<file path="config.mk">
export PLATFORM = ihp-sg13g2
export DESIGN_NAME = seq_to_sim_frame_reg
export DESIGN_NICKNAME = d
export VERILOG_FILES = /design/src/rtl/seq_to_sim_frame_reg.sv
export SDC_FILE = /design/constraint.sdc
export NUM_CORES = 1
export LEC_CHECK = 0
export BUFFER_PORTS_ARGS = -buffer_cell sg13g2_buf_2
export CAP_MARGIN = 25
export CORE_MARGIN = 25
export CORE_UTILIZATION = 55
export DETAILED_ROUTE_END_ITERATION = 8
export PLACE_DENSITY = 0.86
export SLEW_MARGIN = 10
export SYNTH_ARGS = -nofsm -noshare
export SYNTH_HDL_FRONTEND = slang
export SYNTH_SLANG_ARGS = --single-unit
</file>
<file path="constraint.sdc">
create_clock -name clk -period 1.05 [get_ports clk]
set_input_delay 0.105 -clock clk [delete_from_list [all_inputs] [get_ports clk]]
set_output_delay 0.105 -clock clk [all_outputs]
set_load 0.005 [all_outputs]
</file>
<file path="src/rtl/seq_to_sim_frame_reg.sv">
// Multi-lane framed sequential-to-simultaneous register with a valid/ready holding stage.
// Optional short-frame flush is enabled by defining SEQ_TO_SIM_FRAME_FLUSH_EN.
module seq_to_sim_frame_reg #(
   parameter int DIRECTION    = 1,
   parameter int SHIFT_LEN    = 8,
   parameter int BIT_WIDTH    = 2,
   parameter int LANES        = 1,
   parameter int CLK_DISTANCE = 1
) (
   input  logic                           clk,
   input  logic                           in_ctr_Arst,
   input  logic                           in_ctr_Srst,
   input  logic                           in_ctr_en,
`ifdef SEQ_TO_SIM_FRAME_FLUSH_EN
   input  logic                           in_ctr_flush,
`endif
   output logic                           in_ready,
   input  logic [BIT_WIDTH*LANES-1:0]     in,
   output logic [BIT_WIDTH*SHIFT_LEN-1:0] out,
   output logic                           out_valid,
   input  logic                           out_ready,
   output logic                           out_partial
);

   localparam int CD     = (CLK_DISTANCE < 1) ? 1 : CLK_DISTANCE;
   localparam int BEATS  = (SHIFT_LEN / LANES < 1) ? 1 : SHIFT_LEN / LANES;
   localparam int FILL_W = (BEATS > 1) ? $clog2(BEATS) : 1;
   localparam int DEC_W  = (CD > 1) ? $clog2(CD) : 1;
   localparam int FW     = BIT_WIDTH * SHIFT_LEN;

   generate
      if (SHIFT_LEN % LANES != 0) begin : g_len_check
         $error("seq_to_sim_frame_reg: SHIFT_LEN must be a multiple of LANES");
      end
   endgenerate

   // Arrival position p (0 = oldest word of the frame) to output slot.
   function automatic int slot_of(input int p);
      return (DIRECTION > 0) ? (SHIFT_LEN - 1 - p) : p;
   endfunction

   logic [FW-1:0]     r_coll;
   logic [FILL_W-1:0] r_fill;
   logic [DEC_W-1:0]  r_dec;
   logic [FW-1:0]     r_out;
   logic              r_valid;
   logic              r_partial;
   logic              r_pend;

   logic [FW-1:0]     w_coll_next;
   logic              w_dec_hit;
   logic              w_last;
   logic              w_hold_free;
   logic              w_beat;
   logic              w_sample;
   logic              w_complete;
   logic              w_flush_req;
   logic              w_has_data;
   logic              w_flush_go;
   logic              w_flush_hold;
   logic              w_load;

`ifdef SEQ_TO_SIM_FRAME_FLUSH_EN
   assign w_flush_req = in_ctr_flush | r_pend;
`else
   assign w_flush_req = 1'b0;
`endif

   assign w_dec_hit   = (r_dec == DEC_W'(CD - 1));
   assign w_last      = (r_fill == FILL_W'(BEATS - 1));
   assign w_hold_free = !r_valid | out_ready;
   // A completing beat is the only one that needs the holding register free.
   assign in_ready    = !(w_dec_hit & w_last & r_valid & !out_ready) & !r_pend;
   assign w_beat      = in_ctr_en & in_ready;
   assign w_sample    = w_beat & w_dec_hit;
   assign w_complete  = w_sample & w_last;
   assign w_has_data  = w_sample | (r_fill != {FILL_W{1'b0}});
   assign w_flush_go  = w_flush_req & !w_complete & w_has_data & w_hold_free;
   assign w_flush_hold = w_flush_req & !w_complete & w_has_data & !w_hold_free;
   assign w_load      = w_complete | w_flush_go;

   assign out         = r_out;
   assign out_valid   = r_valid;
   assign out_partial = r_partial;

   // Collector image with the current sampled beat merged into its slots.
   always_comb begin
      w_coll_next = r_coll;
      for (int b = 0; b < BEATS; b++) begin
         for (int k = 0; k < LANES; k++) begin
            w_coll_next[slot_of(b*LANES + k)*BIT_WIDTH +: BIT_WIDTH] =
               (w_sample && (r_fill == FILL_W'(b))) ? in[k*BIT_WIDTH +: BIT_WIDTH]
                                                   : r_coll[slot_of(b*LANES + k)*BIT_WIDTH +: BIT_WIDTH];
         end
      end
   end

   // Collector, fill counter and decimation counter.
   always_ff @(posedge clk or posedge in_ctr_Arst) begin
      if (in_ctr_Arst) begin
         r_coll <= {FW{1'b0}};
         r_fill <= {FILL_W{1'b0}};
         r_dec  <= {DEC_W{1'b0}};
         r_pend <= 1'b0;
      end else if (in_ctr_Srst) begin
         r_coll <= {FW{1'b0}};
         r_fill <= {FILL_W{1'b0}};
         r_dec  <= {DEC_W{1'b0}};
         r_pend <= 1'b0;
      end else begin
         if (w_load) begin
            r_coll <= {FW{1'b0}};
            r_fill <= {FILL_W{1'b0}};
         end else if (w_sample) begin
            r_coll <= w_coll_next;
            r_fill <= r_fill + FILL_W'(1);
         end else begin
            r_coll <= r_coll;
            r_fill <= r_fill;
         end
         if (w_flush_go) begin
            r_dec <= {DEC_W{1'b0}};
         end else if (w_beat) begin
            r_dec <= w_dec_hit ? {DEC_W{1'b0}} : r_dec + DEC_W'(1);
         end else begin
            r_dec <= r_dec;
         end
         r_pend <= w_flush_hold;
      end
   end

   // Holding register: loads when free, drains on out_ready.
   always_ff @(posedge clk or posedge in_ctr_Arst) begin
      if (in_ctr_Arst) begin
         r_out     <= {FW{1'b0}};
         r_valid   <= 1'b0;
         r_partial <= 1'b0;
      end else if (in_ctr_Srst) begin
         r_out     <= {FW{1'b0}};
         r_valid   <= 1'b0;
         r_partial <= 1'b0;
      end else if (w_load) begin
         r_out     <= w_coll_next;
         r_valid   <= 1'b1;
         r_partial <= w_flush_go;
      end else if (out_ready) begin
         r_valid   <= 1'b0;
      end else begin
         r_valid   <= r_valid;
      end
   end

endmodule

</file>
* After elaboration in Yosys (flattened, before gate mapping) *
Cells that the tools add are included.

word-level totals
  register bits after elaboration = 38
  input port bits = 7
  output and inout port bits = 19
  word-level logic and storage cells = 61

operators by class
  add/sub/neg operators = 2
  equality and inequality tests = 7
  muxes and demuxes = 24
  bitwise logic cells = 7
  reduce and logical (&&, ||, !) cells = 15

operator list
  cell                                                              number
  16-bit two-way mux                                                5
  2-bit two-way mux                                                 8
  3-bit == test (second input constant)                             4
  3-bit two-way mux                                                 3
  1-bit logical AND                                                 8
  1-bit two-way mux                                                 8
  1-bit AND                                                         6
  3-bit by 2-bit == test with 1-bit output (second input constant)  2
  3-bit nonzero test                                                2
  2-bit nonzero test                                                2
  3-bit by 1-bit adder with 3-bit output (second input constant)    1
  3-bit by 1-bit == test with 1-bit output (second input constant)  1
  3-bit zero test                                                   1
  1-bit zero test                                                   2
  1-bit adder (second input constant)                               1
  1-bit inverter                                                    1

* Longest topological paths before layout *
Gate-level depths: netlist of run 1.

  word-level depth = 12
  mapped depth = 6
  depth with buffers taken out = 4

* Worst setup path after synthesis of run 1 *
Ideal clock, no wire load.

  path type = reg2reg
  start = reg r_fill[0]
  end = reg r_out[12], in the netlist out[12]
  setup time = 126 ps
  arrival time = 816 ps
  required time = 924 ps
  setup slack = 108 ps
  stages on the path, launching flop included = 7
  buffers on the path = 2
  period minus slack after synthesis = 942 ps
  path through = dfrbpq_1 -> and4_2 -> and2_1 -> buf_8 -> buf_16 -> nand2_2 -> a21oi_2

on the way
  cells in the longest elaborated chain, start to end = 11

ends and longest elaborated chain
  element                  line  RTL
  from (decl)              43    logic [FILL_W-1:0] r_fill;
  from (signal assigned)   102   r_fill <= {FILL_W{1'b0}};
  from (signal assigned)   107   r_fill <= {FILL_W{1'b0}};
  from (signal assigned)   113   r_fill <= {FILL_W{1'b0}};
  3-bit == test            70    assign w_last = (r_fill == FILL_W'(BEATS - 1));
  1-bit AND (3 in series)  73    assign in_ready = !(w_dec_hit & w_last & r_valid & !out_ready) & !r_pend;
  1-bit zero test          73
  1-bit AND                74    assign w_beat = in_ctr_en & in_ready;
  1-bit AND                75    assign w_sample = w_beat & w_dec_hit;
  1-bit logical AND        92    (w_sample && (r_fill == FILL_W'(b))) ? in[k*BIT_WIDTH +: BIT_WIDTH]
  2-bit two-way mux        92
  16-bit two-way mux       142   end else if (w_load) begin
  16-bit two-way mux       138   end else if (in_ctr_Srst) begin
  to (signal assigned)     135   r_out <= {FW{1'b0}};
  to (signal assigned)     139   r_out <= {FW{1'b0}};
  to (signal assigned)     143   r_out <= w_coll_next;
  to (decl)                45    logic [FW-1:0] r_out;

Several ways; a longest one is shown, not always the timed one. The select of a mux whose other input is x is not followed.
A chain may end at the register's enable or synchronous reset.

* Worst setup path after layout of run 1 *
  start = reg r_fill[0]
  end = reg r_out[7], in the netlist out[7]

Same word-level chain as after synthesis.

==> results.json, run 1 <==
{
  "status": "finished clean",
  "post-route-util": 0.705,
  "n_fill_cell": 217,
  "cts_sinks": 34,
  "antenna_cells": 0,
  "cts_tree": "built",
  "die_area_um2": 15000,
  "synth_fp_nets": 163,
  "max-cap-violations": 0,
  "setup_ws_ns": 0.0194,
  "gr-usage-all-layers": 0.0508,
  "dr.first_iter.drc_count": 97,
  "start_kind": "flip-flop",
  "setup_violations": 0,
  "multi_input_area_um2": 1150,
  "crit_fanout": 7,
  "grt_pass1_wl_um": 8520,
  "drc_errors": 0,
  "avgSynthCellArea_um2": 18.6,
  "critPathKind": "reg2reg",
  "final_cell_mix": "dfrbpq_1, buf_2, nand2_1",
  "ant_nets": 0,
  "gp_congestion": 0.466,
  "cp_cell_sequence": "buf_1 > and2_1 > nand2_2 > nor4_1 > nor3_2",
  "metal4_length_um": 269,
  "synth_cells": 156,
  "ys_types": 27,
  "min_path_type": "in2reg",
  "hold_viol": 0,
  "layout.cells.non_filler": 212,
  "p_leak_nw": 112,
  "syn_to_final_growth_pct": 19.1,
  "cts-root-buf": "buf_4",
  "die_x_um": 123,
  "fin_crit_sh": 0.982,
  "critPathMaxStageDelay_ns": 0.20,
  "wl_metal3_um": 2290,
  "io_pins": 26,
  "antenna_found_initial": 0,
  "cts_buffers": 9,
  "p_total_mw": 2.52,
  "rows": 18,
  "final_common_cell": "dfrbpq_1",
  "htree_num_levels": 3,
  "die_h_um": 123,
  "crit_arrival_ns": 1.13,
  "numPortBuffers": 24,
  "worst_pin_slew_ns": 0.219,
  "wirelength_um": 5540,
  "p_per_area_nw_per_um2": 730,
  "drt-pass1-iter-count": 4,
  "start_util": 0.592,
  "hold_buffers": 0,
  "seq_area_um2": 1670,
  "nWellTaps": 0,
  "grt_pass1_vias": 1295,
  "slowest_stage": "nor4_1",
  "drv_fanout": 0,
  "place_hpwl_um": 4280,
  "layout-drive-gt1-share": 0.340,
  "fin_nets": 215,
  "clk_pin_slew_worst_paths_ns": 0.04,
  "max_slew_margin": 0.913,
  "overflow": 0,
  "wl_per_cell_um": 26.1,
  "cp_data_required_time_ns": 1.15,
  "viasPerCell": 6.20,
  "min_period_ns": 1.03,
  "synth-seq-cells": 34,
  "max_freq_mhz": 970,
  "clockBufferDepth": 2,
  "skew_ns": 0.00612,
  "synth_area_um2": 2900,
  "seq_area_frac_synth": 0.574,
  "ir_drop_mv": 3.82,
  "core_um2": 4900,
  "drv_slew": 0,
  "ys_warn_count": 1,
  "clock_latency_ns": 0.22,
  "place_ws_ns": 0.0238,
  "dp_cells": 194,
  "grt_max_degree": 9,
  "metal2_length_um": 2980,
  "route.vias.total": 1315,
  "worstSetupEndpointType": "flip-flop"
}
==> flip-flops by register name, summed over array words and instances, names as in the netlist <==
| register | count |
|---|---|
| out | 16 |
| out_valid | 1 |
| r_coll | 14 |
| r_fill | 3 |
==> area by class of cell <==
| type | count | area share |
|---|---|---|
| flip-flops and latches | 34 | 0.482 |
| multi-input cells | 110 | 0.332 |
| repair buffers | 49 | 0.131 |
| clock buffers | 9 | 0.0378 |
| clock inverters | 6 | 0.00945 |
| inverters | 3 | 0.00525 |
| tie cells | 1 | 0.00210 |
==> power by group <==
group / total, mW / internal [mW] / switching, mW
Clock: 0.643 / 0.331 / 0.312
Sequential: 1.77 / 1.76 / 0.00470
Combinational: 0.110 / 0.0362 / 0.0735
==> cells by family after synthesis <==
logic type | after synthesis | share of synthesized area
other cells | 1 | 0.00250
compound gates | 26 | 0.0951
flops | 34 | 0.574
mux | 2 | 0.0125
buf+inv | 11 | 0.0463
simple gates | 82 | 0.270
==> what timing repair did <==
action	CTS	global route
pin swaps	0	2
setup buffers	0	3
resized for setup	1	8
setup endpoints to repair	1	13
==> critical path, delay by kind of cell (launching register included) <==
family,cells,cell delay [ns]
flops,1,0.19
simple gates,4,0.58
buf+inv,1,0.14
==> Yosys cell counts, drive strengths merged <==
| library cell | n | area share |
|---|---|---|
| a21o | 2 | 0.0088 |
| a21oi | 13 | 0.050 |
| a221oi | 1 | 0.0050 |
| and2 | 4 | 0.013 |
| and4 | 1 | 0.0056 |
| buf | 8 | 0.041 |
| dfrbpq | 34 | 0.57 |
| inv | 3 | 0.0056 |
| mux2 | 2 | 0.013 |
| nand2 | 26 | 0.070 |
| nand2b | 3 | 0.011 |
| nand3 | 17 | 0.053 |
| nor2 | 10 | 0.031 |
| nor2b | 3 | 0.011 |
| nor3 | 12 | 0.053 |
| nor4 | 6 | 0.023 |
| o21ai | 10 | 0.031 |
| tielo | 1 | 0.0025 |
==> layer usage <==
metal / up-vias / track usage / share of wire
Metal1: 678 / - / -
Metal3: 40 / 0.0753 / 0.41
Metal5: - / 0 / 0
Metal2: 597 / 0.135 / 0.54
Metal4: 0 / 0 / 0.049
==> metrics by stage <==
stage	instance area [µm²]	TNS (ns)	hold slack, ns
4_1_cts	3380	0	0.0536
2_1_floorplan	2900	0	0.211
5_1_grt	3450	-0.107	0.0510
3_3_place_gp	3210	0	0.278
6_report	3450	0	0.0598
3_5_place_dp	3210	0	0.283
==> worst paths after layout <==
| kind | startpoint | endpoint | slack [ns] | cells after the start |
|---|---|---|---|---|
| max | r_fill[0]$_DFFE_PP0P_ | out[7]$_DFFE_PP0P_ | 0.02 | 5 |
| min in group asynchronous | in_ctr_Arst | r_fill[2]$_DFFE_PP0P_ | 0.21 | 2 |
| min reg2reg | r_coll[14]$_DFFE_PP0P_ | r_coll[14]$_DFFE_PP0P_ | 0.30 | 2 |
| max reg2reg | r_fill[0]$_DFFE_PP0P_ | out[7]$_DFFE_PP0P_ | 0.02 | 5 |
| min | in_ctr_Srst | r_fill[0]$_DFFE_PP0P_ | 0.06 | 2 |
| max in group asynchronous | in_ctr_Arst | out[2]$_DFFE_PP0P_ | 0.55 | 4 |
(Power assumes the default switching activity.)
==> run 2, diff against run 1 <==
ABC_AREA = 1   (was not set)
RECOVER_POWER = 50   (was not set)
==> results.json, run 2 <==
{
  "seq_area_frac_synth": 0.566,
  "synth_common_cells": "nand2_1, dfrbpq_1, inv_1",
  "gp_congestion": 0.465,
  "wirelength_um": 5110,
  "synth_top_area_frac": 0.566,
  "numPortBuffers": 24,
  "die_x_um": 123,
  "max-cap-violations": 0,
  "drc_errors": 0,
  "hold_path_startpoint": "in[0]",
  "gr-usage-all-layers": 0.0477,
  "comb_power_share": 0.057,
  "synth_area_leaders": "dfrbpq_1, nand2_1, inv_1",
  "grt_max_degree": 9,
  "hold_viol": 0,
  "whs_ns": 0.0698,
  "ant_nets": 0,
  "tns_ns": 0,
  "seqPwrFrac": 0.699,
  "ir_drop_mv": 4.79,
  "yosys.area.top_type": "dfrbpq_1",
  "min_path_type": "in2reg",
  "clock_latency_ns": 0.21,
  "grt_pass1_wl_um": 8340,
  "syn_to_final_growth_pct": 16.8,
  "core_um2": 4930,
  "avgSynthCellArea_um2": 15.5,
  "cts_sinks": 34,
  "critPathKind": "reg2reg",
  "cp_data_required_time_ns": 1.15,
  "ys.flop_type": "dfrbpq_1",
  "setup_ws_ns": 0.0764,
  "swShare": 0.157,
  "viasPerCell": 5.49,
  "nWellTaps": 0,
  "largest_reg_flops": 16,
  "r2r-start": "r_fill[1]$_DFFE_PP0P_",
  "overflow": 0,
  "wl_per_cell_um": 20.9,
  "route.vias.total": 1340,
  "fin_nets": 247,
  "crit_arrival_ns": 1.07,
  "max_slew_margin": 0.905,
  "ys_types": 18,
  "synth-seq-cells": 34,
  "p_total_mw": 2.59,
  "cts_buffers": 9,
  "worst_pin_slew_ns": 0.237,
  "cts_tree": "built",
  "io_pins": 26,
  "place_hpwl_um": 3890,
  "clockPowerShare": 0.244,
  "synth_fp_nets": 197,
  "n_fill_cell": 230,
  "antenna_found_initial": 0,
  "place_ws_ns": -0.0176,
  "status": "finished clean",
  "worstSetupEndpointType": "flip-flop",
  "p_switching_mw": 0.406,
  "grt_pass1_vias": 1385,
  "clk_pin_slew_worst_paths_ns": 0.04,
  "htree_num_levels": 3,
  "min_period_ns": 0.974,
  "drt-pass1-iter-count": 4,
  "seq_area_um2": 1670,
  "die_h_um": 123,
  "ys_warn_count": 1,
  "synth_cells": 190,
  "die_area_um2": 15200,
  "start_kind": "flip-flop",
  "final_common_cell": "nand2_1",
  "dr.first_iter.drc_count": 89,
  "post-synth-top-count-cell": "nand2_1",
  "skew_ns": 0.00564,
  "hold_buffers": 0,
  "final_cell_mix": "nand2_1, inv_1, dfrbpq_1",
  "drv_fanout": 0,
  "start_util": 0.597,
  "setup_violations": 0,
  "clockBufferDepth": 2,
  "crit_fanout": 5,
  "p_per_area_nw_per_um2": 753,
  "drv_slew": 0,
  "synth_area_um2": 2940,
  "internal-power_mw": 2.18,
  "layout-drive-gt1-share": 0.184,
  "worstSetupStartpoint": "r_fill[1]$_DFFE_PP0P_",
  "rows": 18,
  "antenna_cells": 0,
  "fin_crit_sh": 0.927,
  "cts-root-buf": "buf_4",
  "max_freq_mhz": 1030,
  "p_leak_nw": 113,
  "multi_input_area_um2": 992
}
-- run 2: changes by cell type in the layout (fill, tap and decap cells not counted), moves of 3 or more --
| cell | before | now |
|---|---|---|
| a21oi_1 | 8 | 17 |
| a21oi_2 | 5 | 0 |
| and2_1 | 3 | 0 |
| and3_1 | 0 | 11 |
| buf_2 | 28 | 25 |
| inv_1 | 8 | 39 |
| nand2_1 | 21 | 43 |
| nand4_1 | 0 | 3 |
| nor3_1 | 4 | 1 |
| nor3_2 | 8 | 0 |
| nor4_1 | 3 | 0 |
| nor4_2 | 3 | 0 |
| o21ai_1 | 10 | 7 |
-- run 2: metrics by stage --
step / util / instances / instance area, µm²
final: 0.698 / 244 / 3440
after floorplan: - / 190 / 2940
after CTS: 0.685 / 239 / 3380
after detailed placement: 0.649 / 222 / 3200
after global routing: 0.698 / 244 / 3440
after global placement: 0.649 / 222 / 3200
-- run 2: worst paths after layout --
check | end | slack, ns | cells past startpoint
min | out[0]$_DFFE_PP0P_ | 0.07 | 3
max reg2reg | r_coll[4]$_DFFE_PP0P_ | 0.08 | 6
max in group asynchronous | out[6]$_DFFE_PP0P_ | 0.55 | 3
max | r_coll[4]$_DFFE_PP0P_ | 0.08 | 6
min in group asynchronous | r_coll[4]$_DFFE_PP0P_ | 0.19 | 2
min reg2reg | out[9]$_DFFE_PP0P_ | 0.29 | 2
-- run 2: final cells by class --
type	instances	share of cell area
Sequential cell	34	0.485
Timing Repair Buffer	46	0.120
Inverter	35	0.0575
Multi-Input combinational cell	113	0.289
Tie cell	1	0.00211
Clock buffer	9	0.0380
Clock inverter	6	0.00949
-- run 2: logic make-up after synthesis --
kind of cell / after synthesis / share of synthesized area
AND/OR/NAND/NOR: 89 / 0.261
buffers and inverters: 42 / 0.0974
AO/OA/AOI/OAI: 24 / 0.0739
other: 1 / 0.00246
flip-flops: 34 / 0.566
-- run 2: routing by layer --
metal | wire, µm | vias to the layer above | share of wire | track usage
Metal1 | - | 725 | - | -
Metal2 | 2780 | 579 | 0.54 | 0.124
Metal3 | 2110 | 36 | 0.41 | 0.0709
Metal4 | 222 | 0 | 0.043 | 0.00178
Metal5 | 0 | - | 0 | 0
-- run 2: repair_timing --
action	in CTS	in global routing
pin swaps	0	2
setup buffers	2	5
gates resized for setup	2	10
gates cloned	0	0
endpoints found under the setup margin	6	25
endpoints found under the hold margin	0	0
-- run 2: worst max-delay path: stages, from the launching register on --
cell and delay, ns:
dfrbpq_1 0.19, buf_2 0.10, inv_1 0.06, nand4_1 0.14, buf_1 0.12, a21oi_1 0.10, and3_1 0.13
-- run 2: power by group through the flow --
| stage | Clock (mW) | Sequential [mW] | Combinational, mW |
|---|---|---|---|
| 6_report | 0.633 | 1.81 | 0.147 |
| 5_1_grt | 0.690 | 1.81 | 0.166 |
| 4_1_cts | 0.644 | 1.81 | 0.139 |
| 3_5_place_dp | 0 | 1.83 | 0.136 |
| 3_3_place_gp | 0 | 1.83 | 0.134 |
| 2_1_floorplan | 0 | 1.83 | 0.0837 |
==> run 3, diff against run 2 <==
BUFFER_PORTS_ARGS = -buffer_cell sg13g2_buf_1   (was -buffer_cell sg13g2_buf_2)
CORE_UTILIZATION = 57   (was 55)
CTS_BUF_LIST = sg13g2_buf_4 sg13g2_buf_8   (was not set)
PLACE_DENSITY = 0.88   (was 0.86)
SKIP_CTS_REPAIR_TIMING = 1   (was not set)
==> results.json, run 3 (synthesized netlist as in run 2, its figures left out) <==
{
  "clock_latency_ns": 0.22,
  "drv_slew": 0,
  "nWellTaps": 0,
  "min_period_ns": 0.984,
  "critPathKind": "reg2reg",
  "wl_metal3_um": 2180,
  "overflow": 0,
  "setup_ws_ns": 0.0660,
  "worstSetupEndpointType": "flip-flop",
  "die_area_um2": 14900,
  "status": "finished clean",
  "cts_sinks": 34,
  "io_pins": 26,
  "numPortBuffers": 24,
  "r2r_cells": 7,
  "wl_per_cell_um": 21.7,
  "internal-power_mw": 2.18,
  "fin_crit_sh": 0.937,
  "hold_path_startpoint": "in[1]",
  "wirelength_um": 5260,
  "ir_drop_mv": 5.82,
  "start_util": 0.609,
  "dr.first_iter.drc_count": 98,
  "clockBufferDepth": 2,
  "setup_violations": 0,
  "htree_num_levels": 3,
  "r2r_end": "out[11]$_DFFE_PP0P_",
  "crit_family": "simple AND/OR/NAND/NOR gates",
  "die_x_um": 122,
  "final_common_cell": "nand2_1",
  "final_cell_mix": "nand2_1, inv_1, buf_1",
  "start_kind": "flip-flop",
  "fin_nets": 245,
  "max_freq_mhz": 1020,
  "route.vias.total": 1388,
  "layout-drive-gt1-share": 0.0992,
  "metal2_length_um": 2870,
  "metal4_length_um": 210,
  "worst_pin_slew_ns": 0.221,
  "antenna_cells": 0,
  "post-route-util": 0.697,
  "rows": 18,
  "p_total_mw": 2.58,
  "gr-usage-all-layers": 0.0539,
  "core_um2": 4830,
  "p_per_area_nw_per_um2": 768,
  "grt_pass1_vias": 1383,
  "r2r_slack_ns": 0.07,
  "crit_buf_inv": 1,
  "grt_max_degree": 9,
  "p_leak_nw": 112,
  "place_hpwl_um": 4080,
  "cts-root-buf": "buf_4",
  "cts_tree": "built",
  "seqPwrFrac": 0.701,
  "n_fill_cell": 220,
  "ant_nets": 0,
  "antenna_found_initial": 0,
  "cts_buffers": 9,
  "crit_fanout": 5,
  "drc_errors": 0,
  "comb_power_share": 0.053,
  "largest_reg_flops": 16,
  "worstSetupStartpoint": "r_fill[0]$_DFFE_PP0P_",
  "cp_cell_sequence": "nand2_2 > nor2_2 > nand3_1 > nand2_2 > buf_2 > nand3_1 > nand2_1",
  "max-cap-violations": 0,
  "drv_fanout": 0,
  "max_slew_margin": 0.912,
  "gp_congestion": 0.463,
  "clk_pin_slew_worst_paths_ns": 0.04,
  "hold_viol": 0,
  "syn_to_final_growth_pct": 14.4,
  "final_area_um2": 3370,
  "min_path_cells": 3,
  "drt-pass1-iter-count": 4,
  "p_switching_mw": 0.410,
  "skew_ns": 0.00638,
  "min_path_type": "in2reg",
  "place_ws_ns": 0.0125,
  "grt_pass1_wl_um": 8620,
  "swShare": 0.158,
  "clockPowerShare": 0.247,
  "die_h_um": 122,
  "place_area_um2": 3180,
  "crit_arrival_ns": 1.08,
  "holdPathEnd": "out[1]$_DFFE_PP0P_",
  "slowest_stage": "dfrbpq_2",
  "r2r-start": "r_fill[0]$_DFFE_PP0P_",
  "cp_data_required_time_ns": 1.15,
  "critPathMaxStageDelay_ns": 0.21,
  "viasPerCell": 5.74
}
-- run 3: cell count changes in the layout (fill, tap and decap cells not counted) --
cell and delta:
buf_8 -2, nor2_2 -1, buf_1 +18, inv_2 -1, buf_4 +2, nor2_1 +1
dfrbpq_2 +1, buf_2 -20, inv_1 +1, dfrbpq_1 -1
-- run 3: how the worst max path moves through the flow --
stage                                      to  slack, ns  cells after the start
final                     out[11]$_DFFE_PP0P_       0.07                      7
after global routing      out[13]$_DFFE_PP0P_      -0.03                      7
after CTS                  out[4]$_DFFE_PP0P_     -0.007                      7
after detailed placement   out[4]$_DFFE_PP0P_       0.01                      7
after global placement     out[4]$_DFFE_PP0P_       0.08                      7
after floorplan           out[14]$_DFFE_PP0P_       0.13                      8
-- run 3: cell type report --
cell class | count | area [µm²] | area share
tie | 1 | 7.26 | 0.00216
sequential | 34 | 1670 | 0.496
clock buffer | 9 | 131 | 0.0388
timing repair buffer | 44 | 343 | 0.102
inverter | 35 | 196 | 0.0582
multi-input combinational | 113 | 989 | 0.294
clock inverter | 6 | 32.7 | 0.00970
-- run 3: worst reg2reg max path, stage by stage (launching register included) --
cell and delay (ns):
dfrbpq_2 0.21, nand2_2 0.08, nor2_2 0.07, nand3_1 0.14
nand2_2 0.10, buf_2 0.13, nand3_1 0.09, nand2_1 0.05
-- run 3: through the flow --
step	cells	hold slack (ns)	TNS, ns
after global routing	242	0.0675	-0.0805
after floorplan	190	0.210	0
after global placement	224	0.275	0
after CTS	239	0.0572	-0.00712
final	242	0.0686	0
after detailed placement	224	0.283	0
-- run 3: power by group through the flow --
| stage | Combinational, mW | Sequential (mW) | Clock (mW) |
|---|---|---|---|
| detailed placement | 0.135 | 1.83 | 0 |
| finish | 0.136 | 1.81 | 0.637 |
| floorplan | 0.0837 | 1.83 | 0 |
| global placement | 0.131 | 1.83 | 0 |
| global route | 0.157 | 1.81 | 0.710 |
| CTS | 0.136 | 1.81 | 0.649 |
-- run 3: layer usage --
metal | part of all wire | vias up | global-route usage
Metal4 | 0.040 | 0 | 0
Metal2 | 0.55 | 618 | 0.146
Metal1 | - | 723 | -
Metal3 | 0.41 | 47 | 0.0781
Metal5 | 0 | - | 0
